===== src/rtl/pc_fetch_unit_pkg.sv =====
// rtl/pc_fetch_unit_pkg.sv - shared types and constants for the instruction fetch unit
package pc_fetch_unit_pkg;

    typedef enum logic [1:0] {
        ST_REQ   = 2'd0,
        ST_WAIT  = 2'd1,
        ST_OUT   = 2'd2,
        ST_DRAIN = 2'd3
    } fetch_state_e;

    localparam int unsigned DEFAULT_ADDR_W   = 32;
    localparam int unsigned DEFAULT_DATA_W   = 32;
    localparam logic [31:0] DEFAULT_RESET_PC = 32'h0000_0000;

    // Word-addressed memory: sequential fetch steps by one word.
    localparam int unsigned PC_INC = 1;

endpackage


===== src/rtl/fetch_out_buf.sv =====
// rtl/fetch_out_buf.sv - decode-facing {pc, instr} register with valid/ready hold and flush
module fetch_out_buf
    import pc_fetch_unit_pkg::*;
#(
    parameter int unsigned ADDR_W = DEFAULT_ADDR_W,
    parameter int unsigned DATA_W = DEFAULT_DATA_W
) (
    input  logic              clk,
    input  logic              rst_n,
    input  logic              load_i,
    input  logic [ADDR_W-1:0] load_pc_i,
    input  logic [DATA_W-1:0] load_instr_i,
    input  logic              flush_i,
    input  logic              ready_i,
    output logic              valid_o,
    output logic [ADDR_W-1:0] pc_o,
    output logic [DATA_W-1:0] instr_o
);

    logic              valid_q, valid_d;
    logic [ADDR_W-1:0] pc_q, pc_d;
    logic [DATA_W-1:0] instr_q, instr_d;

    // Flush wins over load and over a pending handshake.
    always_comb begin
        valid_d = valid_q;
        pc_d    = pc_q;
        instr_d = instr_q;
        if (flush_i) begin
            valid_d = 1'b0;
        end else if (load_i) begin
            valid_d = 1'b1;
            pc_d    = load_pc_i;
            instr_d = load_instr_i;
        end else if (valid_q && ready_i) begin
            valid_d = 1'b0;
        end
    end

    always_ff @(posedge clk or negedge rst_n) begin
        if (!rst_n) begin
            valid_q <= 1'b0;
            pc_q    <= '0;
            instr_q <= '0;
        end else begin
            valid_q <= valid_d;
            pc_q    <= pc_d;
            instr_q <= instr_d;
        end
    end

    assign valid_o = valid_q;
    assign pc_o    = pc_q;
    assign instr_o = instr_q;

endmodule


===== src/rtl/pc_fetch_unit.sv =====
// rtl/pc_fetch_unit.sv - program counter and single-outstanding instruction fetch front end
module pc_fetch_unit
    import pc_fetch_unit_pkg::*;
#(
    parameter int unsigned       ADDR_W   = DEFAULT_ADDR_W,
    parameter int unsigned       DATA_W   = DEFAULT_DATA_W,
    parameter logic [ADDR_W-1:0] RESET_PC = ADDR_W'(DEFAULT_RESET_PC)
) (
    input  logic              clk,
    input  logic              rst_n,
    input  logic              redirect_valid,
    input  logic [ADDR_W-1:0] redirect_pc,
    output logic              imem_req_valid,
    output logic [ADDR_W-1:0] imem_req_addr,
    input  logic              imem_req_ready,
    input  logic              imem_resp_valid,
    input  logic [DATA_W-1:0] imem_resp_data,
    output logic              if_valid,
    output logic [ADDR_W-1:0] if_pc,
    output logic [DATA_W-1:0] if_instr,
    input  logic              if_ready
);

    fetch_state_e      state_q, state_d;
    logic [ADDR_W-1:0] pc_q, pc_d;
    logic              run_q;
    logic              buf_load;
    logic              buf_flush;

    // run_q holds off the first request until the cycle after reset release.
    always_ff @(posedge clk or negedge rst_n) begin
        if (!rst_n) begin
            state_q <= ST_REQ;
            pc_q    <= RESET_PC;
            run_q   <= 1'b0;
        end else begin
            state_q <= state_d;
            pc_q    <= pc_d;
            run_q   <= 1'b1;
        end
    end

    always_comb begin
        state_d   = state_q;
        pc_d      = pc_q;
        buf_load  = 1'b0;
        buf_flush = 1'b0;
        case (state_q)
            ST_REQ: begin
                if (run_q && imem_req_ready) begin
                    state_d = redirect_valid ? ST_DRAIN : ST_WAIT;
                end
            end
            ST_WAIT: begin
                if (imem_resp_valid) begin
                    if (redirect_valid) begin
                        state_d = ST_REQ;
                    end else begin
                        buf_load = 1'b1;
                        state_d  = ST_OUT;
                    end
                end else if (redirect_valid) begin
                    state_d = ST_DRAIN;
                end
            end
            ST_OUT: begin
                if (redirect_valid) begin
                    buf_flush = 1'b1;
                    state_d   = ST_REQ;
                end else if (if_ready) begin
                    pc_d    = pc_q + ADDR_W'(PC_INC);
                    state_d = ST_REQ;
                end
            end
            ST_DRAIN: begin
                if (imem_resp_valid) begin
                    state_d = ST_REQ;
                end
            end
            default: state_d = ST_REQ;
        endcase
        if (redirect_valid) begin
            pc_d = redirect_pc;
        end
    end

    assign imem_req_valid = run_q && (state_q == ST_REQ);
    assign imem_req_addr  = pc_q;

    fetch_out_buf #(
        .ADDR_W (ADDR_W),
        .DATA_W (DATA_W)
    ) u_out_buf (
        .clk          (clk),
        .rst_n        (rst_n),
        .load_i       (buf_load),
        .load_pc_i    (pc_q),
        .load_instr_i (imem_resp_data),
        .flush_i      (buf_flush),
        .ready_i      (if_ready),
        .valid_o      (if_valid),
        .pc_o         (if_pc),
        .instr_o      (if_instr)
    );

    // A redirect while stalled in REQ legitimately retargets the pending request.
    a_req_addr_stable: assert property (@(posedge clk) disable iff (!rst_n)
        (imem_req_valid && !imem_req_ready && !redirect_valid) |=> $stable(imem_req_addr));

    a_if_stable: assert property (@(posedge clk) disable iff (!rst_n)
        (if_valid && !if_ready) |=> ($stable(if_pc) && $stable(if_instr)));

endmodule


===== config.mk =====
export PLATFORM = ihp-sg13g2
export DESIGN_NAME = pc_fetch_unit
export DESIGN_NICKNAME = d
export VERILOG_FILES = /design/src/rtl/pc_fetch_unit_pkg.sv /design/src/rtl/fetch_out_buf.sv /design/src/rtl/pc_fetch_unit.sv
export SDC_FILE = /design/constraint.sdc
export NUM_CORES = 1
export LEC_CHECK = 0
export ABC_AREA = 1
export BUFFER_PORTS_ARGS = -buffer_cell sg13g2_buf_4
export CAP_MARGIN = 30
export CORE_UTILIZATION = 35
export DETAILED_ROUTE_END_ITERATION = 8
export PLACE_DENSITY = 0.64
export SLEW_MARGIN = 20
export SYNTH_ARGS = -nofsm -noshare
export SYNTH_HDL_FRONTEND = slang
export SYNTH_SLANG_ARGS = --single-unit

===== constraint.sdc =====
create_clock -name clk -period 6 [get_ports clk]
set_clock_uncertainty 0.1 [all_clocks]
set_input_delay 0.6 -clock clk [delete_from_list [all_inputs] [get_ports clk]]
set_output_delay 0.6 -clock clk [all_outputs]
set_load 0.03 [all_outputs]

======== Word-level counts from Yosys, hierarchy flattened ========
Index checks and enable logic that the tools add are counted.
W data, S select, Z words.
cells by class
  reductions and logical operators ........ 10
  bitwise logic cells ..................... 1
  add/subtract/negate cells ............... 1
  muxes and demuxes ....................... 20
  equal/unequal tests ..................... 7
operators by type and width
  operator                 number
  $mux W32                 3
  $add A32 B1 Y32 const B  1
  $mux W2                  8
  $mux W1                  8
  $pmux W2 S4              1
  $ne A3 B3 Y1 const B     2
  $eq A2 B2 Y1 const B     2
  $ne A2 B2 Y1 const B     2
  $reduce_and A2 Y1        2
  $reduce_and A4 Y1        1
  $reduce_bool A2 Y1       2
  $logic_and A1 B1 Y1      3
  $reduce_bool A3 Y1       1
  $eq A2 B1 Y1 const B     1
  $logic_not A2 Y1         1
  $not A1 Y1               1
storage, ports and cells
  input port bits ......................... 70
  output and inout port bits .............. 98
  word-level logic and storage cells ...... 45
  bits in registers ....................... 100

======== Depth between registers and ports, before layout ========
Gate-level depths: netlist of run 1.
  word-level depth ........................ 5
  gate-level depth with buffers ........... 17
  gate-level depth less buffers ........... 17

======== By module ========
From an unflattened synthesis of run 1, not the netlist that was laid out.
unflattened totals
  cells, all modules ...................... 561
  area, all modules ....................... 8775.2 um2
by module, submodules not included
  module         seq. area each (um2)  area each (um2)  times used  cells each
  fetch_out_buf  3184.3                4995.0           1           283
  pc_fetch_unit  1714.6                3780.2           1           278

======== Worst setup path after synthesis of run 1 ========
Ideal clock, no wire load.
  path kind ............................... register -> register
  start ................................... register pc_q[1] (netlist: imem_req_addr[1])
  end ..................................... register pc_q[31] (netlist: imem_req_addr[31])
  setup slack ............................. 3559 ps
  arrival time ............................ 2222 ps
  period minus slack after synthesis ...... 2441 ps
  cell stages (with the launch flop) ...... 18
  library setup time ...................... 119 ps
  buffers on the path ..................... 0
  required time ........................... 5781 ps
  cell sequence ........................... dfrbpq_1 nand2_2 nor3_2 nand4_1 nor3_2 nand4_1 nor3_2 nand4_1 nor3_2 nand4_1 nor3_2 nand4_1 nor3_2 nand2_2 nand2_1 nand3_1 nand2_1 nand2_1
between the ends
  word-level cells in the longest chain between the ends .. 4
RTL lines
  element                   RTL line             source
  start: declaration        pc_fetch_unit.sv:25  logic [ADDR_W-1:0] pc_q, pc_d;
  start signal: assignment  pc_fetch_unit.sv:38  pc_q <= pc_d;
  $add A32 B1 Y32           pc_fetch_unit.sv:71  pc_d = pc_q + ADDR_W'(PC_INC);
  $mux W32                  pc_fetch_unit.sv:70  end else if (if_ready) begin
  $mux W32                  pc_fetch_unit.sv:48  case (state_q)
  $mux W32                  pc_fetch_unit.sv:82  if (redirect_valid) begin
Every way passes these cells. The select of a mux whose other input is x is not followed.
A chain may end at the register's enable or synchronous reset.

======== Worst setup path after layout of run 1 ========
  start ................................... register pc_q[1] (netlist: imem_req_addr[1])
  end ..................................... register pc_q[30] (netlist: imem_req_addr[30])
Same word-level chain as after synthesis.

==> run_results.csv, run 1 <==
group,metric,value,unit
run_status,status,"finished, violations left",
run_status,failed_checks,"max-fanout violations",
critical_path,worstPathMaxFanout,4,
floorplan,fp-row-count,40,
floorplan,die-width,188,microns
floorplan,start_util,0.355,
global_route,grt_util_all_layers,0.0723,
critical_path,reg2reg_slack,3.17,ns
yosys,ys_top_cells_by_area,"dfrbpq_1 (60%), mux2_1 (7.1%), nand2_1 (6.4%)",
sta,rsz0062_at_grt,"no",
yosys,syn-num-nets,524,
route,dr.first_iter.drc_count,175,
floorplan,num_tap_cells,0,
yosys,synth_top_area_share,0.597,
pwr,vdd_ir_drop_max,5.95,mV
sta,fin_crit_sh,0.472,
hold_path,hold_path_startpoint,"u_out_buf.pc_o[30]",
route,wirelength,18.7,mm
clocking,cts_sinks,100,
clocking,cts_buffer_depth,2,
cells_and_area,fillers,1305,
global_route,grt_pass1_wl,29.1,mm
yosys,avgSynthCellArea,18.1,sq um
placed_design,gp_congestion,0.567,
hold_path,min_to,"u_out_buf.pc_o[30]",
route,vias,3862,
placed_design,io_buffers,167,
critical_path,startpoint_type,"register",
sta,timing_hold_violations_final,0,
floorplan,die_h,188,microns
sta,slew_headroom,0.890,
critical_path,worstSetupEndpointType,"register",
critical_path,required,6.07,ns
pwr,powerDensity,249,nW/um^2
global_route,antenna_found_initial,0,
cells_and_area,syn2layout_area_growth,40.9,%
sta,setup_violations,0,
yosys,synth_commonest_cells,"dfrbpq_1 (100), nand2_1 (72), inv_1 (54), o21ai_1 (44)",
critical_path,cp.arrival,2.90,ns
critical_path,reg2reg_depth,16,
global_route,grt_max_degree,17,
critical_path,worstSetupPathType,"register to register",
yosys,synth.most_common_cell,"dfrbpq_1",
clocking,htree_levels,4,
floorplan,core-area,23100,sq um
route,wl_per_cell,27.7,microns
global_route,grt_pass1_vias,4130,
cells_and_area,antenna_cells,0,
placed_design,dp.final_hpwl,15.5,mm
sta,tns,0,ns
floorplan,die_area,35400,sq um
sta,fanout_violations,1,
cells_and_area,design_area,11600,sq um
route,first_pass_iters,4,
critical_path,regToRegStartpoint,"imem_req_addr[1]",
clocking,cts_hold_buffers,0,
yosys,ys_types,25,
cells_and_area,nets,735,
yosys,synthCells,454,
route,viasPerCell,5.72,
clocking,clk_latency,0.30,ns
yosys,netlist_area,8200,sq um
clocking,clk_pin_slew,0.03,ns
yosys,yosysWarnings,1,
sta,min_period,2.83,ns
floorplan,io-pin-count,168,
run,drv_cap,0,
clocking,cts_tree,"built",
placed_design,dpl_cell_area,10700,sq um
global_route,globalRouteOverflowTotal,0,
yosys,seq_area_frac_synth,0.597,
sta,drv_slew,0,
sta,fmax,353,MHz
pwr,leakage,816,nW
route,drc,0,
yosys,synth-main-ff-cell,"dfrbpq_1",
cells_and_area,drive_above_1_share,0.287,
clocking,cts_inserted_buffers,17,
yosys,synth_seq_cells,100,
route,antenna_left,0,
clocking,root_buffer,"buf_8",
hold_path,hold_class,"register to register",
critical_path,worstReg2RegEnd,"imem_req_addr[30]",
clocking,cts_setup_buffers,0,
yosys,yosysTopAreaCell,"dfrbpq_1",
sta,worst_slew_pin_slew,0.277,ns
hold_path,hold_depth,2,
clocking,ctsResizeCount,0,
## worst max-delay path, stage by stage (launching register included)
cell,delay [ns]
dfrbpq_1,0.21
nand2_2,0.09
nor3_2,0.12
nand4_1,0.22
nor3_2,0.14
nand4_1,0.23
nor3_2,0.14
nand4_1,0.24
nor3_2,0.13
nand4_1,0.24
nor3_2,0.18
nand4_1,0.23
nor2_1,0.18
nand2_1,0.08
nand2_1,0.04
nand3_1,0.07
a22oi_1,0.07
## worst max-delay path by stage
stage,from,endpoint,slack [ns],cells past startpoint
after floorplan,imem_req_addr[1],imem_req_addr[31],3.56,17
after global placement,imem_req_addr[1],imem_req_addr[31],3.26,17
after detailed placement,imem_req_addr[0],imem_req_addr[30],3.18,16
after CTS,imem_req_addr[3],imem_req_addr[30],3.19,16
after global routing,imem_req_addr[2],imem_req_addr[30],2.80,16
final,imem_req_addr[1],imem_req_addr[30],3.17,16
## cell families (layout without fill, tap and decap cells)
logic type                Yosys count  count (layout)  share of synthesized area
AOI/OAI and AO/OA                 103             103                      0.122
xor gates and xnor gates            1               1                    0.00177
buffers and inverters              79             300                     0.0664
DFF                               100             100                      0.597
muxes                              32              32                     0.0708
other                               1               1                   0.000885
and+or+nand+nor                   138             138                      0.141
## placed cells by master, fill, tap and decap left out
| cell | count |
|---|---|
| tiehi | 1 |
| a22oi_1 | 26 |
| dfrbpq_1 | 100 |
| nand2_2 | 2 |
| buf_4 | 167 |
| nor2b_1 | 1 |
| a221oi_1 | 1 |
| buf_1 | 48 |
| nor2_1 | 13 |
| nand2_1 | 72 |
| buf_8 | 1 |
| inv_2 | 1 |
| a21o_1 | 3 |
| mux2_1 | 32 |
| and2_1 | 2 |
| inv_1 | 66 |
| a21oi_1 | 29 |
| nand2b_1 | 1 |
| nor3_2 | 6 |
| buf_16 | 16 |
| nand4_1 | 6 |
| o21ai_1 | 44 |
| xnor2_1 | 1 |
| nand3b_1 | 1 |
| nor3_1 | 2 |
| nand3_1 | 32 |
| inv_4 | 1 |
## sequential cells by signal, summed over array words and instances (netlist names)
register,count
run_q,1
u_out_buf.instr_o,32
u_out_buf.pc_o,32
imem_req_addr,32
state_q,2
u_out_buf.valid_o,1
## metal layers
metal	wire length, microns	GRT usage
Metal2	9120	0.164
Metal3	9220	0.127
Metal4	322	0.00101
Metal5	0	0
## report_power, final
part	switching [W]	internal, W	total [W]
Sequential	0.000111	0.00126	0.00138
Clock	0.000203	0.000405	0.000609
Combinational	0.000490	0.000398	0.000888
Total	0.000803	0.00207	0.00287
## final cells by class
| class | instances | area [sq um] | area share |
|---|---|---|---|
| Tie cell | 1 | 7.26 | 0.000628 |
| Inverter | 56 | 312 | 0.0270 |
| Timing Repair Buffer | 215 | 2770 | 0.240 |
| Clock inverter | 12 | 65.3 | 0.00565 |
| Multi-Input combinational cell | 274 | 2750 | 0.238 |
| Sequential cell | 100 | 4900 | 0.424 |
| Clock buffer | 17 | 749 | 0.0648 |
## through the flow
stage | utilization | hold WS (ns) | setup slack, ns | cells | total power (W)
floorplan | - | 0.236 | 3.56 | 454 | 0.00183
global placement | 0.465 | 0.183 | 3.26 | 646 | 0.00227
detailed placement | 0.465 | 0.185 | 3.18 | 646 | 0.00228
CTS | 0.501 | 0.194 | 3.19 | 675 | 0.00290
global route | 0.501 | 0.206 | 2.80 | 675 | 0.00300
finish | 0.501 | 0.188 | 3.17 | 675 | 0.00287
No activity file was read; power rests on OpenSTA's default activity.
==> run 2: changes to the inputs <==
--- a/config.mk
+++ b/config.mk
@@ -10,7 +10,7 @@
 export CAP_MARGIN = 30
 export CORE_UTILIZATION = 35
 export DETAILED_ROUTE_END_ITERATION = 8
-export PLACE_DENSITY = 0.64
+export PLACE_DENSITY = 0.67
 export SLEW_MARGIN = 20
 export SYNTH_ARGS = -nofsm -noshare
 export SYNTH_HDL_FRONTEND = slang
==> constraint.sdc (replaced) <==
create_clock -name clk -period 2.3 [get_ports clk]
set_clock_uncertainty 0.1 [all_clocks]
set_input_delay 0.23 -clock clk [delete_from_list [all_inputs] [get_ports clk]]
set_output_delay 0.23 -clock clk [all_outputs]
set_load 0.03 [all_outputs]
==> run 2 against run 1 <==
Effect of this change:
- the flow finishes with violations (max-fanout violations, negative setup slack)
- sequential power rose to 2.6 times the previous value
- largest cell class unchanged
- highest routed layer unchanged
- global-route usage increased by 0.34 points
- non-clock buffer count rose by 53
- largest power group unchanged
- cell area up 5.1%
- clock power grew to 2.6 times the previous value
- setup slack lost 3.2 ns
- flip-flop and latch count unchanged
- count of clock-buffer cells in the layout unchanged
==> run_results.csv, run 2 (synthesized netlist as in run 1, its figures left out) <==
group,metric,value,unit
cells_and_area,final_cell_mix,"buf_4 (167), dfrbpq_1 (96), buf_1 (76)",
pwr,clockPowerShare,0.211,
pwr,p_seq_frac,0.475,
critical_path,worstSetupEndpointType,"register",
global_route,grt_pass1_wl,30.2,mm
cells_and_area,antenna_cells,0,
critical_path,worstSetupPathType,"register to register",
critical_path,reg2reg_depth,18,
floorplan,core-area,23100,sq um
sta,slew_headroom,0.904,
sta,drv_slew,0,
floorplan,start_util,0.355,
route,dr.first_iter.drc_count,206,
pwr,total_power,0.00756,W
sta,whs,0.0236,ns
global_route,grt_util_all_layers,0.0756,
route,vias,4085,
hold_path,hold_class,"input port to register",
critical_path,setup.worst_path.start,"imem_req_addr[0]",
pwr,leakage,777,nW
global_route,grt_max_degree,17,
run_status,failed_checks,"max-fanout violations, negative setup slack",
cells_and_area,fin_util,0.526,
sta,rsz0062_at_grt,"yes",
critical_path,required,2.37,ns
route,wirelength,19.9,mm
pwr,vdd_ir_drop_max,4.99,mV
run,drv_cap,0,
hold_path,hold_depth,3,
floorplan,fp-row-count,40,
sta,timing_hold_violations_final,0,
hold_path,hold_path_startpoint,"redirect_pc[1]",
critical_path,cp.arrival,2.44,ns
route,drc,0,
sta,fin_crit_sh,1.03,
critical_path,regToRegStartpoint,"imem_req_addr[0]",
route,first_pass_iters,4,
sta,setup_slack,-0.0672,ns
critical_path,startpoint_type,"register",
pwr,power_switching,0.00213,W
floorplan,die_h,188,microns
placed_design,io_buffers,167,
route,antenna_left,0,
placed_design,dpl_cell_area,10800,sq um
pwr,switching_share,0.282,
clocking,cts_tree,"built",
clocking,cts_buffer_depth,2,
placed_design,dp.final_hpwl,15.7,mm
sta,fmax,422,MHz
cells_and_area,syn2layout_area_growth,48.0,%
run_status,status,"finished, violations left",
floorplan,num_tap_cells,0,
route,viasPerCell,5.61,
sta,min_period,2.37,ns
cells_and_area,fillers,1318,
floorplan,die_area,35400,sq um
critical_path,worstReg2RegEnd,"imem_req_addr[29]",
cells_and_area,design_area,12100,sq um
pwr,cellInternalPower,0.00543,W
placed_design,gp_congestion,0.558,
cells_and_area,drive_above_1_share,0.294,
clocking,clk_pin_slew,0.03,ns
cells_and_area,nets,788,
global_route,grt_pass1_vias,4276,
clocking,htree_levels,4,
clocking,root_buffer,"buf_8",
sta,setup_violations,4,
critical_path,reg2reg_slack,-0.07,ns
global_route,globalRouteOverflowTotal,0,
hold_path,min_to,"imem_req_addr[1]",
clocking,cts_inserted_buffers,17,
sta,worst_slew_pin_slew,0.241,ns
cells_and_area,layout_commonest_cell,"buf_4",
floorplan,io-pin-count,168,
placed_design,post-place-ws,-0.100,ns
route,wl_per_cell,27.3,microns
floorplan,die-width,188,microns
critical_path,worstPathMaxFanout,3,
pwr,pwr-share-comb,0.314,
sta,fanout_violations,1,
clocking,clk_latency,0.30,ns
clocking,cts_sinks,100,
global_route,antenna_found_initial,0,
pwr,powerDensity,622,nW/um^2
## run 2: changes by cell type in the layout (fill, tap and decap cells not counted), sizes merged
| cell | delta |
|---|---|
| buf | +36 |
| dlygate4sd3 | +17 |
## run 2: metrics by stage
| step | cells | setup TNS, ns |
|---|---|---|
| 3_5_place_dp | 659 | -0.389 |
| 6_report | 728 | -0.240 |
| 4_1_cts | 717 | -0.192 |
| 3_3_place_gp | 659 | -0.0101 |
| 5_1_grt | 728 | -1.93 |
| 2_1_floorplan | 454 | -0.186 |
## run 2: cell type report
class | count | area (sq um) | area share
Clock buffer | 17 | 749 | 0.0617
Sequential cell | 100 | 4910 | 0.404
Timing Repair Buffer | 268 | 3330 | 0.274
Multi-Input combinational cell | 274 | 2770 | 0.228
Tie cell | 1 | 7.26 | 0.000598
Clock inverter | 12 | 65.3 | 0.00538
Inverter | 56 | 318 | 0.0262
## run 2: timing repair
action | CTS | global route
gates resized for setup | 6 | 8
hold endpoints to repair | 4 | 13
endpoints found under the setup margin | 5 | 12
setup buffers | 25 | 3
pin swaps | 0 | 6
hold buffers | 4 | 13
## run 2: power groups by stage
stage,clock [W],sequential [W],combinational [W]
detailed placement,0,0.00362,0.00236
global placement,0,0.00360,0.00234
CTS,0.00162,0.00360,0.00239
finish,0.00159,0.00359,0.00237
global route,0.00169,0.00365,0.00254
floorplan,0,0.00417,0.000621
## run 2: worst max-delay path by stage
| stage | cells past startpoint | slack (ns) | to |
|---|---|---|---|
| floorplan | 17 | -0.08 | imem_req_addr[31] |
| global placement | 19 | -0.01 | imem_req_addr[31] |
| detailed placement | 18 | -0.10 | imem_req_addr[29] |
| CTS | 18 | -0.05 | imem_req_addr[29] |
| global route | 18 | -0.33 | imem_req_addr[29] |
| finish | 18 | -0.07 | imem_req_addr[29] |
## run 2: metal layers
| metal | vias up | GRT usage | part of all wire | wire length, microns |
|---|---|---|---|---|
| Metal5 | - | 0 | 0 | 0 |
| Metal4 | 0 | 0 | 0.011 | 214 |
| Metal3 | 46 | 0.122 | 0.45 | 8980 |
| Metal2 | 1879 | 0.187 | 0.54 | 10700 |
| Metal1 | 2160 | - | - | - |
## run 2: critical path, cell delays in order, from the launching register on
cell      delay (ns)
dfrbpq_2        0.19
nand2_2         0.06
nor3_2          0.11
nand4_1         0.11
buf_2           0.11
nor3_2          0.10
nand4_1         0.16
nor3_2          0.11
nand4_1         0.17
nor3_2          0.12
nand4_1         0.16
nor3_2          0.12
nand4_1         0.11
buf_2           0.11
nor3_2          0.12
buf_2           0.12
nor2_2          0.03
o21ai_1         0.06
a22oi_1         0.07
==> run 3: changes to the inputs <==
--- a/config.mk
+++ b/config.mk
@@ -11,6 +11,7 @@
 export CORE_UTILIZATION = 35
 export DETAILED_ROUTE_END_ITERATION = 8
 export PLACE_DENSITY = 0.67
+export SKIP_CTS_REPAIR_TIMING = 1
 export SLEW_MARGIN = 20
 export SYNTH_ARGS = -nofsm -noshare
 export SYNTH_HDL_FRONTEND = slang
==> run 3 against run 2 <==
Effect of this change:
- the flow still finishes with violations (max-fanout violations, negative setup slack)
- setup slack lost 0.0070 ns
- global-route usage decreased by 0.13 points
- sequential power hardly changed
- final cell count decreased by 0.69%
- clock power hardly changed
- highest routed layer unchanged
- core utilization decreased by 0.44 points
- via count fell by 0.91%
- largest cell class unchanged
- sequential share of layout area up 0.34 points
==> run_results.csv, run 3 (synthesized netlist as in run 1, its figures left out) <==
group,metric,value,unit
critical_path,cp.arrival,2.45,ns
sta,drv_slew,0,
clocking,cts_tree,"built",
cells_and_area,syn2layout_area_growth,46.8,%
floorplan,die-width,188,microns
cells_and_area,layout_commonest_cell,"buf_4",
floorplan,io-pin-count,168,
critical_path,crit_cells,28,
sta,setup_slack,-0.0742,ns
critical_path,startpoint_type,"register",
route,wl_per_cell,27.3,microns
route,dr.first_iter.drc_count,194,
critical_path,worst-path-buf-inv,20,
critical_path,cpMostUsedCell,"buf_1",
pwr,vdd_ir_drop_max,8.28,mV
placed_design,io_buffers,167,
sta,fin_crit_sh,1.03,
sta,worst_slew_pin_slew,0.240,ns
global_route,grt_pass1_wl,29.6,mm
pwr,powerDensity,627,nW/um^2
placed_design,dp.final_hpwl,15.7,mm
route,viasPerCell,5.60,
sta,min_period,2.37,ns
critical_path,worstSetupPathType,"register to register",
critical_path,slowest_stage,"dfrbpq_2",
placed_design,gp_congestion,0.558,
clocking,htree_levels,4,
floorplan,die_h,188,microns
pwr,leakage,782,nW
route,first_pass_iters,4,
global_route,grt_pass1_vias,4189,
cells_and_area,nets,783,
global_route,antenna_found_initial,0,
floorplan,die_area,35400,sq um
sta,setup_violations,6,
critical_path,slowest_delay,0.19,ns
sta,slew_headroom,0.904,
floorplan,num_tap_cells,0,
critical_path,reg2reg_depth,28,
route,vias,4048,
cells_and_area,final_cell_mix,"buf_4 (167), dfrbpq_1 (96), buf_1 (79)",
critical_path,cp_top_family,"buffers and inverters",
hold_path,hold_class,"input port to register",
sta,timing_hold_violations_final,0,
route,antenna_left,0,
hold_path,hold_depth,2,
cells_and_area,antenna_cells,0,
pwr,total_power,0.00754,W
sta,fmax,421,MHz
clocking,clk_latency,0.30,ns
global_route,grt_max_degree,17,
clocking,cts_inserted_buffers,17,
cells_and_area,drive_above_1_share,0.289,
route,drc,0,
run_status,failed_checks,"max-fanout violations, negative setup slack",
route,wirelength,19.7,mm
clocking,cts_buffer_depth,2,
critical_path,required,2.37,ns
run_status,status,"finished, violations left",
clocking,clk_pin_slew,0.03,ns
global_route,grt_util_all_layers,0.0744,
floorplan,fp-row-count,40,
global_route,globalRouteOverflowTotal,0,
clocking,root_buffer,"buf_8",
sta,whs,0.0256,ns
critical_path,worstSetupEndpointType,"register",
floorplan,core-area,23100,sq um
sta,fanout_violations,1,
sta,rsz0062_at_grt,"yes",
critical_path,worstPathMaxFanout,3,
run,drv_cap,0,
floorplan,start_util,0.355,
clocking,cts_sinks,100,
run 3: power breakdown:
group	internal, W	switching, W
combinational	0.00106	0.00130
clock	0.00106	0.000533
sequential	0.00330	0.000290
run 3: worst paths after layout:
kind,from,to,slack (ns)
min in group asynchronous,rst_n,run_q,0.06
worst min-delay path,imem_resp_data[27],u_out_buf.instr_o[27],0.03
worst min register to register,u_out_buf.pc_o[30],u_out_buf.pc_o[30],0.19
worst max-delay path,imem_req_addr[2],imem_req_addr[11],-0.07
worst max register to register,imem_req_addr[2],imem_req_addr[11],-0.07
max in group asynchronous,rst_n,u_out_buf.pc_o[29],1.50
run 3: worst reg2reg max path, delay by kind of cell (launching register included):
family	cells	stage delay, ns
buffers and inverters	20	1.36
and+or+nand+nor	7	0.55
DFF	1	0.19
AOI/OAI and AO/OA	1	0.07
run 3: layout make-up:
cell class	instances	area (sq um)
tie	1	7.26
multi-input combinational	274	2760
inverter	56	321
clock inverter	12	65.3
clock buffer	17	749
fill	1320	11000
timing repair buffer	263	3230
sequential	100	4910
run 3: metrics by stage:
step	util	worst slack [ns]	TNS (ns)	std cells	area, sq um
floorplan	-	-0.0840	-0.186	454	8210
global placement	0.470	-0.0101	-0.0101	659	10800
detailed placement	0.470	-0.100	-0.389	659	10800
CTS	0.505	-0.110	-0.443	688	11700
global route	0.522	-0.325	-2.59	723	12000
finish	0.522	-0.0742	-0.254	723	12000
run 3: metal layers:
layer   wire, microns  track usage
Metal5              0            0
Metal4            180            0
Metal2          10600        0.182
Metal3           8990        0.122
